[src/rtl/demux_rr_sched_if.sv]
// Handshake/bus bundle between the round-robin scheduler and its requesters
// plus the downstream 1:4 demux (select lines and data input).
interface demux_rr_sched_if;
    logic [3:0] req;
    logic       data_in;
    logic       S2;
    logic       S1;
    logic       A;
    logic [3:0] grant;
    logic       busy;
    logic       done;

    modport master (
        output req, data_in,
        input  S2, S1, A, grant, busy, done
    );

    modport slave (
        input  req, data_in,
        output S2, S1, A, grant, busy, done
    );
endinterface

[src/rtl/demux_rr_sched.sv]
// Round-robin scheduler driving a 1:4 demux. Grants one channel per burst and
// holds A low whenever the select lines could be moving.
module demux_rr_sched #(
    parameter int HOLD_CYCLES = 4,
    parameter int CNT_W       = 8
) (
    input logic             clk,
    input logic             rst_n,
    demux_rr_sched_if.slave bus
);
    typedef enum logic [1:0] {IDLE, SETTLE, ACTIVE, GAP} state_t;

    state_t           state;
    logic [CNT_W-1:0] cnt;
    logic [1:0]       ptr;
    logic [1:0]       gch;
    logic [1:0]       win;
    logic [1:0]       idx;
    logic             win_vld;
    logic             s2_q, s1_q, a_q, busy_q, done_q;
    logic [3:0]       grant_q;

    // Walk offsets from 3 down to 0 so the smallest offset from ptr wins.
    always_comb begin
        win     = ptr;
        win_vld = 1'b0;
        idx     = ptr;
        for (int i = 3; i >= 0; i--) begin
            idx = ptr + 2'(i);
            if (bus.req[idx]) begin
                win     = idx;
                win_vld = 1'b1;
            end
        end
    end

    always_ff @(posedge clk or negedge rst_n) begin
        if (!rst_n) begin
            state   <= IDLE;
            cnt     <= '0;
            ptr     <= 2'd0;
            gch     <= 2'd0;
            s2_q    <= 1'b0;
            s1_q    <= 1'b0;
            a_q     <= 1'b0;
            grant_q <= 4'b0000;
            busy_q  <= 1'b0;
            done_q  <= 1'b0;
        end else begin
            case (state)
                IDLE: begin
                    a_q <= 1'b0;
                    if (win_vld) begin
                        state        <= SETTLE;
                        {s2_q, s1_q} <= win;
                        gch          <= win;
                        busy_q       <= 1'b1;
                    end
                end
                SETTLE: begin
                    state   <= ACTIVE;
                    cnt     <= CNT_W'(HOLD_CYCLES);
                    grant_q <= 4'b0001 << gch;
                    a_q     <= bus.data_in;
                end
                ACTIVE: begin
                    // Burst ends on the last counted cycle or when the granted requester drops.
                    if (cnt == CNT_W'(1) || !bus.req[gch]) begin
                        state   <= GAP;
                        cnt     <= '0;
                        grant_q <= 4'b0000;
                        a_q     <= 1'b0;
                        done_q  <= 1'b1;
                        ptr     <= gch + 2'd1;
                    end else begin
                        cnt <= cnt - CNT_W'(1);
                        a_q <= bus.data_in;
                    end
                end
                GAP: begin
                    state  <= IDLE;
                    done_q <= 1'b0;
                    busy_q <= 1'b0;
                end
                default: state <= IDLE;
            endcase
        end
    end

    assign bus.S2    = s2_q;
    assign bus.S1    = s1_q;
    assign bus.A     = a_q;
    assign bus.grant = grant_q;
    assign bus.busy  = busy_q;
    assign bus.done  = done_q;
endmodule

[src/flat_wrapper.sv]
// flat-port wrapper written by rule: the top's interface ports become plain ports
module demux_rr_sched_flat 
#(
    parameter int HOLD_CYCLES = 4,
    parameter int CNT_W       = 8
)
  (clk, rst_n, bus_req, bus_data_in, bus_S2, bus_S1, bus_A, bus_grant, bus_busy, bus_done);
  demux_rr_sched_if bus_i ();
  input logic clk;
  input logic rst_n;
  input wire logic [$bits(bus_i.req)-1:0] bus_req;
  input wire logic [$bits(bus_i.data_in)-1:0] bus_data_in;
  output wire logic [$bits(bus_i.S2)-1:0] bus_S2;
  output wire logic [$bits(bus_i.S1)-1:0] bus_S1;
  output wire logic [$bits(bus_i.A)-1:0] bus_A;
  output wire logic [$bits(bus_i.grant)-1:0] bus_grant;
  output wire logic [$bits(bus_i.busy)-1:0] bus_busy;
  output wire logic [$bits(bus_i.done)-1:0] bus_done;
  assign bus_i.req = bus_req;
  assign bus_i.data_in = bus_data_in;
  assign bus_S2 = bus_i.S2;
  assign bus_S1 = bus_i.S1;
  assign bus_A = bus_i.A;
  assign bus_grant = bus_i.grant;
  assign bus_busy = bus_i.busy;
  assign bus_done = bus_i.done;
  demux_rr_sched #(.HOLD_CYCLES(HOLD_CYCLES), .CNT_W(CNT_W)) u_core (.clk(clk), .rst_n(rst_n), .bus(bus_i));
endmodule
[config.mk]
export PLATFORM = asap7
export DESIGN_NAME = demux_rr_sched_flat
export DESIGN_NICKNAME = d
export VERILOG_FILES = /design/src/rtl/demux_rr_sched_if.sv /design/src/rtl/demux_rr_sched.sv /design/src/flat_wrapper.sv
export SDC_FILE = /design/constraint.sdc
export NUM_CORES = 1
export LEC_CHECK = 0
export BUFFER_PORTS_ARGS = -buffer_cell BUFx4_ASAP7_75t_R
export CAP_MARGIN = 25
export CORE_MARGIN = 2
export CORE_UTILIZATION = 58
export CORNER = WC
export DETAILED_ROUTE_END_ITERATION = 7
export HOLD_SLACK_MARGIN = 15.0
export PLACE_DENSITY = 0.81
export SYNTH_ARGS = -nofsm -noshare
export SYNTH_HDL_FRONTEND = slang
export SYNTH_SLANG_ARGS = --single-unit
[constraint.sdc]
# times in ps, capacitances in fF
create_clock -name clk -period 990 [get_ports clk]
set_input_delay 198 -clock clk [delete_from_list [all_inputs] [get_ports clk]]
set_output_delay 198 -clock clk [all_outputs]
set_load 2 [all_outputs]
[asap7_excerpts/config.mk]
# From asap7/config.mk (excerpt)
# A value set with ?= is a default, which the design's own settings replace.
export DONT_USE_CELLS          = *x1p*_ASAP7* *xp*_ASAP7*
export DONT_USE_CELLS          += SDF* ICG*
export IO_PLACER_H             ?= M4
export IO_PLACER_V             ?= M5
export PLACE_DENSITY ?= 0.60
export MIN_ROUTING_LAYER       ?= M2
export MIN_CLK_ROUTING_LAYER   ?= M4
export MAX_ROUTING_LAYER       ?= M7
[asap7_excerpts/tech.lef]
# From asap7/lef/asap7_tech_1x_201209.lef (excerpt)
LAYER M1
  TYPE ROUTING ;
  DIRECTION VERTICAL ;
  PITCH 0.036 ;
  WIDTH 0.018 ;
END M1
LAYER M2
  TYPE ROUTING ;
  DIRECTION HORIZONTAL ;
  WIDTH 0.018 ;
  PITCH 0.045 0.036 ;
END M2
LAYER M3
  TYPE ROUTING ;
  DIRECTION VERTICAL ;
  PITCH 0.036 ;
  WIDTH 0.018 ;
END M3
LAYER M4
  TYPE ROUTING ;
  DIRECTION HORIZONTAL ;
  PITCH 0.048 ;
  WIDTH 0.024 ;
END M4
LAYER M5
  TYPE ROUTING ;
  DIRECTION VERTICAL ;
  PITCH 0.048 ;
  WIDTH 0.024 ;
END M5
LAYER M6
  TYPE ROUTING ;
  DIRECTION HORIZONTAL ;
  PITCH 0.064 ;
  WIDTH 0.032 ;
END M6
LAYER M7
  TYPE ROUTING ;
  DIRECTION VERTICAL ;
  PITCH 0.064 ;
  WIDTH 0.032 ;
  TYPE ROUTING ;
  DIRECTION VERTICAL ;
END M7
# From asap7/lef/asap7sc7p5t_28_R_1x_220121a.lef (excerpt)
SITE asap7sc7p5t
  CLASS CORE ;
  SIZE 0.054 BY 0.270 ;
END asap7sc7p5t
[asap7_excerpts/setRC.tcl]
# From asap7/setRC.tcl (excerpt)
# kohm/um and fF/um, for estimates until the routed wires are extracted.
set_layer_rc -layer M2 -resistance 4.62311E-02 -capacitance 1.84542E-01
set_layer_rc -layer M3 -resistance 3.63251E-02 -capacitance 1.53955E-01
set_layer_rc -layer M4 -resistance 2.03083E-02 -capacitance 1.89434E-01
set_layer_rc -layer M5 -resistance 1.93005E-02 -capacitance 1.71593E-01
set_layer_rc -layer M6 -resistance 1.18619E-02 -capacitance 1.76146E-01
set_layer_rc -layer M7 -resistance 1.25311E-02 -capacitance 1.47030E-01
set_wire_rc -signal -resistance 3.23151E-02 -capacitance 1.73323E-01
set_wire_rc -clock -resistance 5.13971E-02 -capacitance 1.44549E-01
[asap7_excerpts/cells.lib]
/* An excerpt, not the whole library; the values are those that the flow read. It holds, for a
   selection of cell families, the type with the most instances after synthesis. Some cells of the
   worst setup path after synthesis are included. Some of that path's arcs have their delay table,
   with only the index points near the path's slews and loads. Where several tables fit an arc's
   edges, the slowest sets its delay; tables that set no delay on this path are left out. The other
   tables are samples, cut to their first index points. All files have the units and conditions of
   the first. Everything else is left out. */
/* asap7/lib/NLDM/asap7sc7p5t_AO_RVT_SS_nldm_211120.lib.gz */
library (asap7sc7p5t_AO_RVT_SS_nldm_211120) {
  delay_model : table_lookup;
  capacitive_load_unit (1,ff);
  leakage_power_unit : "1pW";
  time_unit : "1ps";
  voltage_unit : "1V";
  nom_temperature : 100;
  nom_voltage : 0.63;
  operating_conditions (PVT_0P63V_100C) {
    process : 1;
    temperature : 100;
    voltage : 0.63;
  }
  lu_table_template (delay_template_7x7_x1) {
    variable_1 : input_net_transition;
    variable_2 : total_output_net_capacitance;
  }
  cell (AOI211x1_ASAP7_75t_R) {
    area : 0.17496;
    pin (Y) {
      direction : output;
      function : "(!A1 * !B * !C) + (!A2 * !B * !C)";
      timing () {
        related_pin : "B";
        timing_sense : negative_unate;
        timing_type : combinational;
        when : "(!A1 * A2 * !C)";
        cell_fall (delay_template_7x7_x1) {
          index_1 ("10, 20, 40, 80");
          index_2 ("0.72, 1.44");
          values ( \
            "12.824, 16.4376", \
            "16.5387, 20.1726", \
            "22.6223, 27.4032", \
            "31.2695, 37.7163" \
          );
        }
      }
    }
    pin (A1) {
      direction : input;
      capacitance : 0.760731;
    }
    pin (A2) {
      direction : input;
      capacitance : 0.842862;
    }
    pin (B) {
      direction : input;
      capacitance : 0.820116;
    }
    pin (C) {
      direction : input;
      capacitance : 0.904409;
    }
  }
}
/* asap7/lib/NLDM/asap7sc7p5t_INVBUF_RVT_SS_nldm_220122.lib.gz */
library (asap7sc7p5t_INVBUF_RVT_SS_nldm_211120) {
  lu_table_template (delay_template_7x7_x1) {
    variable_1 : input_net_transition;
    variable_2 : total_output_net_capacitance;
  }
  cell (BUFx6f_ASAP7_75t_R) {
    area : 0.1458;
    pin (Y) {
      direction : output;
      function : "A";
      timing () {
        related_pin : "A";
        timing_sense : positive_unate;
        timing_type : combinational;
        cell_fall (delay_template_7x7_x1) {
          index_1 ("20, 40");
          index_2 ("5.76, 11.52");
          values ( \
            "32.1925, 37.8381", \
            "39.0962, 44.7122" \
          );
        }
      }
    }
    pin (A) {
      direction : input;
      capacitance : 1.11924;
    }
  }
  cell (INVx1_ASAP7_75t_R) {
    area : 0.04374;
    leakage_power () {
      value : 707.158;
    }
    pin (Y) {
      direction : output;
      function : "!A";
    }
    pin (A) {
      direction : input;
      capacitance : 0.578766;
    }
  }
}
/* asap7/lib/NLDM/asap7sc7p5t_OA_RVT_SS_nldm_211120.lib.gz */
library (asap7sc7p5t_OA_RVT_SS_nldm_211120) {
  lu_table_template (delay_template_7x7_x1) {
    variable_1 : input_net_transition;
    variable_2 : total_output_net_capacitance;
  }
  cell (OAI21x1_ASAP7_75t_R) {
    area : 0.11664;
    leakage_power () {
      value : 1909.21;
    }
    pin (Y) {
      direction : output;
      function : "(!A1 * !A2) + (!B)";
      timing () {
        related_pin : "B";
        timing_sense : negative_unate;
        timing_type : combinational;
        when : "(!A1 * A2)";
        cell_rise (delay_template_7x7_x1) {
          index_1 ("10, 20, 40, 80");
          index_2 ("0.72, 1.44");
          values ( \
            "10.0021, 12.4443", \
            "13.127, 16.0985", \
            "17.3281, 21.4782", \
            "22.5273, 28.4069" \
          );
        }
      }
    }
    pin (A1) {
      direction : input;
      capacitance : 1.02824;
    }
    pin (A2) {
      direction : input;
      capacitance : 0.874367;
    }
    pin (B) {
      direction : input;
      capacitance : 1.16756;
    }
  }
}
/* asap7/lib/NLDM/asap7sc7p5t_SEQ_RVT_SS_nldm_220123.lib */
library (asap7sc7p5t_SEQ_RVT_SS_nldm_220123) {
  power_lut_template (passive_power_template_7x1) {
    variable_1 : input_transition_time;
  }
  cell (DFFASRHQNx1_ASAP7_75t_R) {
    area : 0.37908;
    leakage_power () {
      value : 4004.39;
    }
    pin (QN) {
      direction : output;
      function : "IQN";
    }
    pin (CLK) {
      direction : input;
      capacitance : 0.433982;
      internal_power () {
        when : "(!D * !RESETN * !SETN * !QN)";
        rise_power (passive_power_template_7x1) {
          index_1 ("5, 10, 20");
          values ( \
            "0.212268, 0.210696, 0.208206" \
          );
        }
      }
    }
    pin (D) {
      direction : input;
      capacitance : 0.527811;
    }
    pin (RESETN) {
      direction : input;
      capacitance : 0.704025;
    }
    pin (SETN) {
      direction : input;
      capacitance : 1.02641;
    }
    ff (IQN,IQNN) {
      clear : "!SETN";
      clocked_on : "CLK";
      next_state : "!D";
      preset : "!RESETN";
    }
  }
}
/* asap7/lib/NLDM/asap7sc7p5t_SIMPLE_RVT_SS_nldm_211120.lib.gz */
library (asap7sc7p5t_SIMPLE_RVT_SS_nldm_211120) {
  lu_table_template (delay_template_7x7_x1) {
    variable_1 : input_net_transition;
    variable_2 : total_output_net_capacitance;
  }
  cell (AND2x2_ASAP7_75t_R) {
    area : 0.08748;
    pin (Y) {
      direction : output;
      function : "(A * B)";
      timing () {
        related_pin : "B";
        timing_sense : positive_unate;
        timing_type : combinational;
        cell_rise (delay_template_7x7_x1) {
          index_1 ("5, 10, 20");
          index_2 ("1.44, 2.88, 5.76");
          values ( \
            "27.9971, 33.6814, 43.6938", \
            "29.6422, 35.3243, 45.3045", \
            "32.8624, 38.5289, 48.544" \
          );
        }
      }
    }
    pin (A) {
      direction : input;
      capacitance : 0.447496;
    }
    pin (B) {
      direction : input;
      capacitance : 0.490388;
    }
  }
  cell (NAND2x1_ASAP7_75t_R) {
    area : 0.08748;
    leakage_power () {
      value : 1019.9;
    }
    pin (Y) {
      direction : output;
      function : "(!A) + (!B)";
    }
    pin (A) {
      direction : input;
      capacitance : 0.924899;
    }
    pin (B) {
      direction : input;
      capacitance : 0.924444;
    }
  }
  cell (OR3x1_ASAP7_75t_R) {
    area : 0.08748;
    pin (Y) {
      direction : output;
      function : "(A) + (B) + (C)";
      timing () {
        related_pin : "C";
        timing_sense : positive_unate;
        timing_type : combinational;
        cell_fall (delay_template_7x7_x1) {
          index_1 ("20, 40");
          index_2 ("0.72, 1.44, 2.88");
          values ( \
            "46.2898, 51.8108, 60.8392", \
            "49.9615, 55.4759, 64.4735" \
          );
        }
      }
    }
    pin (A) {
      direction : input;
      capacitance : 0.549179;
    }
    pin (B) {
      direction : input;
      capacitance : 0.510903;
    }
    pin (C) {
      direction : input;
      capacitance : 0.511424;
    }
  }
}
Cells and area after synthesis, for the excerpt's cell types
- cells by type (library cell ; count ; area of all instances (um^2)):
    DFFASRHQNx1 ; 21 ; 7.961
    INVx1 ; 20 ; 0.875
    NAND2x1 ; 11 ; 0.962
    OAI21x1 ; 9 ; 1.050
    AND2x2 ; 9 ; 0.787
    OR3x1 ; 6 ; 0.525
    AOI211x1 ; 2 ; 0.350
    BUFx6f ; 2 ; 0.292
    other types (22) ; 53 ; 5.905
    total ; 133 ; 18.706

Worst setup path after synthesis, arc by arc
No wires, ideal clock.
- kind: input port to flip-flop
- arrival at the input port: 198.0 ps
- arcs (library cell ; timing arc ; transitions ; input transition (ps) ; fanout ; output load (fF) ; arc delay (ps) ; arrival at the output (ps)):
    AND2x2 ; B->Y ; rise->rise ; 0.0 ; 2 ; 1.57 ; 26.9 ; 224.9
    AOI211x1 ; B->Y ; rise->fall ; 21.2 ; 2 ; 1.02 ; 18.4 ; 243.3
    OR4x2 ; C->Y ; fall->fall ; 40.4 ; 3 ; 2.17 ; 79.7 ; 323.0
    BUFx6f ; A->Y ; fall->fall ; 32.0 ; 10 ; 8.19 ; 38.7 ; 361.7
    OR3x1 ; C->Y ; fall->fall ; 21.3 ; 1 ; 1.17 ; 50.0 ; 411.6
    OAI21x1 ; B->Y ; fall->rise ; 23.4 ; 1 ; 0.53 ; 13.0 ; 424.6
- arrival: 424.6 ps
- data required time: 951.0 ps
- path slack: 526.4 ps

==> metrics.txt <==
status finished clean; Worst path slowest cell DFFASRHQNx1; initial core utilization 0.617; Antenna Violating Nets Remaining 0; number of port buffers 15; Distinct cells, synth 30; pre-CTS setup slack 475 ps; DR vias 1265; DR WL/cell 1.54 um; largest net degree at the start of global routing 22; Sink Count 21; final period utilization 0.504; Final Setup Violations 0; vias in the first global route 1164; total leakage power 0.198 uW; layout cell share with drive strength beyond 1 0.291; crit path DAT 301 ps; kind of critical path reg -> out; die span in y 9.68 um; via/cell ratio 6.17; fin nets 173; All-Layer GR Usage 0.0429; core area 30.3 um2; Post-CTS Resized 0; Post-synth top cells DFFASRHQNx1 (21), INVx1 (20), NAND2x1 (11), AND2x2 (9), OAI21x1 (9); root buf cell BUFx2; final worst setup slack 491 ps; Slew @ Worst Pin 124 ps; share of the synthesized area in the top cell type 0.426; Post-CTS Setup Inserts 0; Post-synth ARST share 1.00; Max VDD drop 3.46 mV; I/O pin cnt 16; Mapped Area 18.7 um2; Die ar. 93.7 um2; Area Growth Syn to Fin 17.1%; RSZ-0062 raised after global routing no; H-tree depth 1; top post-synthesis cells by area DFFASRHQNx1 (43%), OAI21x1 (5.6%), NAND2x1 (5.1%); worst clock skew 6.84 ps; sequential area share after synthesis 0.426; CTS tree done; synthesized area per cell 0.141 um2; crit-path max cell delay 147 ps; number of synthesis warnings 1; Tmin final 499 ps; site row count 20; CP top delay family flip-flops; Remaining DRCs 0; element type at the critical path start register; Pre-Repair DR Iteration Count 4; area of the multi-input gates 9.01 um2; Clock Latency Late Sink 68 ps; FMAX 2000 MHz; clock-pin slew on the worst setup and hold paths 54 ps; total CTS buffers 3; Yosys reg bits 21; MaxCap Viol Count 0; fill count 165; violation count after the first detailed-routing iteration 27; final WL 315 um; Post-Synthesis Cells 133; CP bufs+invs 2; slew margin rel. 0.613; Main synth FF type DFFASRHQNx1; Antenna Cells 0; crit path max fanout 7; most numerous cell in the Yosys netlist DFFASRHQNx1; Slew Viols, Final 0; Storage cell area 7.96 um2; dominant cell type by area after synthesis DFFASRHQNx1; Crit path required time 792 ps; first-pass GRT wire length 534 um; Post-CTS Hold Fix Bufs 0; Max clock buf depth 2; Hold Vio Cnt, Final 0; total global routing overflow 0; Worst setup EP type output port; DP HPWL 253 um; CP cell instances INVx3 > BUFx4; Final TNS setup 0 ps; Hold Crit Class reg -> reg; gpl congestion 0.498; Power per Cell Area 5360 nW/um2; die width 9.68 um
[per-stage QoR]
step / hold WS [ps] / util / area [um2] / total power (uW) / std cells
floorplan: 84.1 / - / 19.6 / 100 / 153
global placement: 89.8 / 0.713 / 21.6 / 108 / 201
detailed placement: 90.2 / 0.713 / 21.6 / 109 / 201
CTS: 88.7 / 0.722 / 21.9 / 118 / 205
global route: 92.0 / 0.722 / 21.9 / 122 / 205
finish: 89.5 / 0.722 / 21.9 / 117 / 205
[worst register-to-register path, stage delays in order (launching register included)]
cell and delay (ps):
DFFASRHQNx1 136, INVx3 43, AOI211x1 37, OR4x2 110, OA21x2 56, OAI22x1 20
[routing by layer]
layer	wire [um]	share of wire	up-vias	global-route usage
M3	152	0.48	68	0.0810
M5	5	0.016	0	0.00810
M6	0	0	0	0
M7	0	0	-	0
M1	-	-	500	-
M4	35	0.11	7	0.0173
M2	121	0.38	690	0.102
[cell families (layout without fill, tap and decap cells)]
| family | count (synthesis) | in the layout | synth area share |
|---|---|---|---|
| buf+inv | 29 | 41 | 0.0904 |
| flops | 21 | 21 | 0.426 |
| compound gates | 43 | 43 | 0.287 |
| xor+xnor | 1 | 1 | 0.00857 |
| simple gates | 38 | 38 | 0.186 |
| other cells | 1 | 21 | 0.00234 |
[cell usage in the layout, fill, tap and decap left out]
cell type    count
BUFx4           15
INVx1           20
OA21x2           7
OR5x1            1
OAI21x1          9
BUFx2            4
OAI22x1          2
NAND2x2          1
NAND2x1         11
AO31x2           1
OA22x2           1
AO32x1           5
TIEHIx1         21
AO21x1           7
AO22x1           3
AND5x1           1
INVx3            2
AND3x1           5
OR3x1            6
OA211x2          2
DFFASRHQNx1     21
OR4x2            1
AOI211x1         2
AND2x2           9
XOR2x2           1
AND4x1           1
AOI22x1          2
AO211x2          2
OR2x2            2
[report_power, final]
part	internal (uW)	leakage, uW	switching (uW)
clock network	3.21	0.00377	5.57
logic	33.2	0.147	31.9
registers	31.5	0.0474	11.8
total	67.9	0.198	49.2
[final cells by class]
type | instances | area share
Clock buffer | 4 | 0.0133
Inverter | 22 | 0.0466
Multi-Input combinational cell | 82 | 0.411
Sequential cell | 21 | 0.364
Tap cell | 40 | 0.0533
Tie cell | 21 | 0.0419
Timing Repair Buffer | 15 | 0.0699
[path summary, 6_finish.rpt]
check	from	end	slack (ps)	depth (start not counted)
worst min register to register	u_core.cnt[7]$_DFFE_PN0P_	u_core.cnt[7]$_DFFE_PN0P_	90	1
min in group asynchronous	rst_n	u_core.cnt[6]$_DFFE_PN0P_	130	1
worst max-delay path	u_core.gch[0]$_DFFE_PN0P_	bus_S1	491	2
worst min-delay path	u_core.cnt[7]$_DFFE_PN0P_	u_core.cnt[7]$_DFFE_PN0P_	90	1
worst max register to register	u_core.gch[1]$_DFFE_PN0P_	u_core.cnt[1]$_DFFE_PN0P_	557	5
max in group asynchronous	rst_n	u_core.ptr[0]$_DFFE_PN0P_	828	1
[sequential cells by signal, indices dropped and copies added (netlist names)]
name	cells
u_core.state	2
u_core.bus.A	1
u_core.bus.done	1
u_core.cnt	8
u_core.bus.grant	4
u_core.ptr	2
u_core.bus.busy	1
u_core.gch	2
Note: power is estimated with default switching activity, not from simulation.
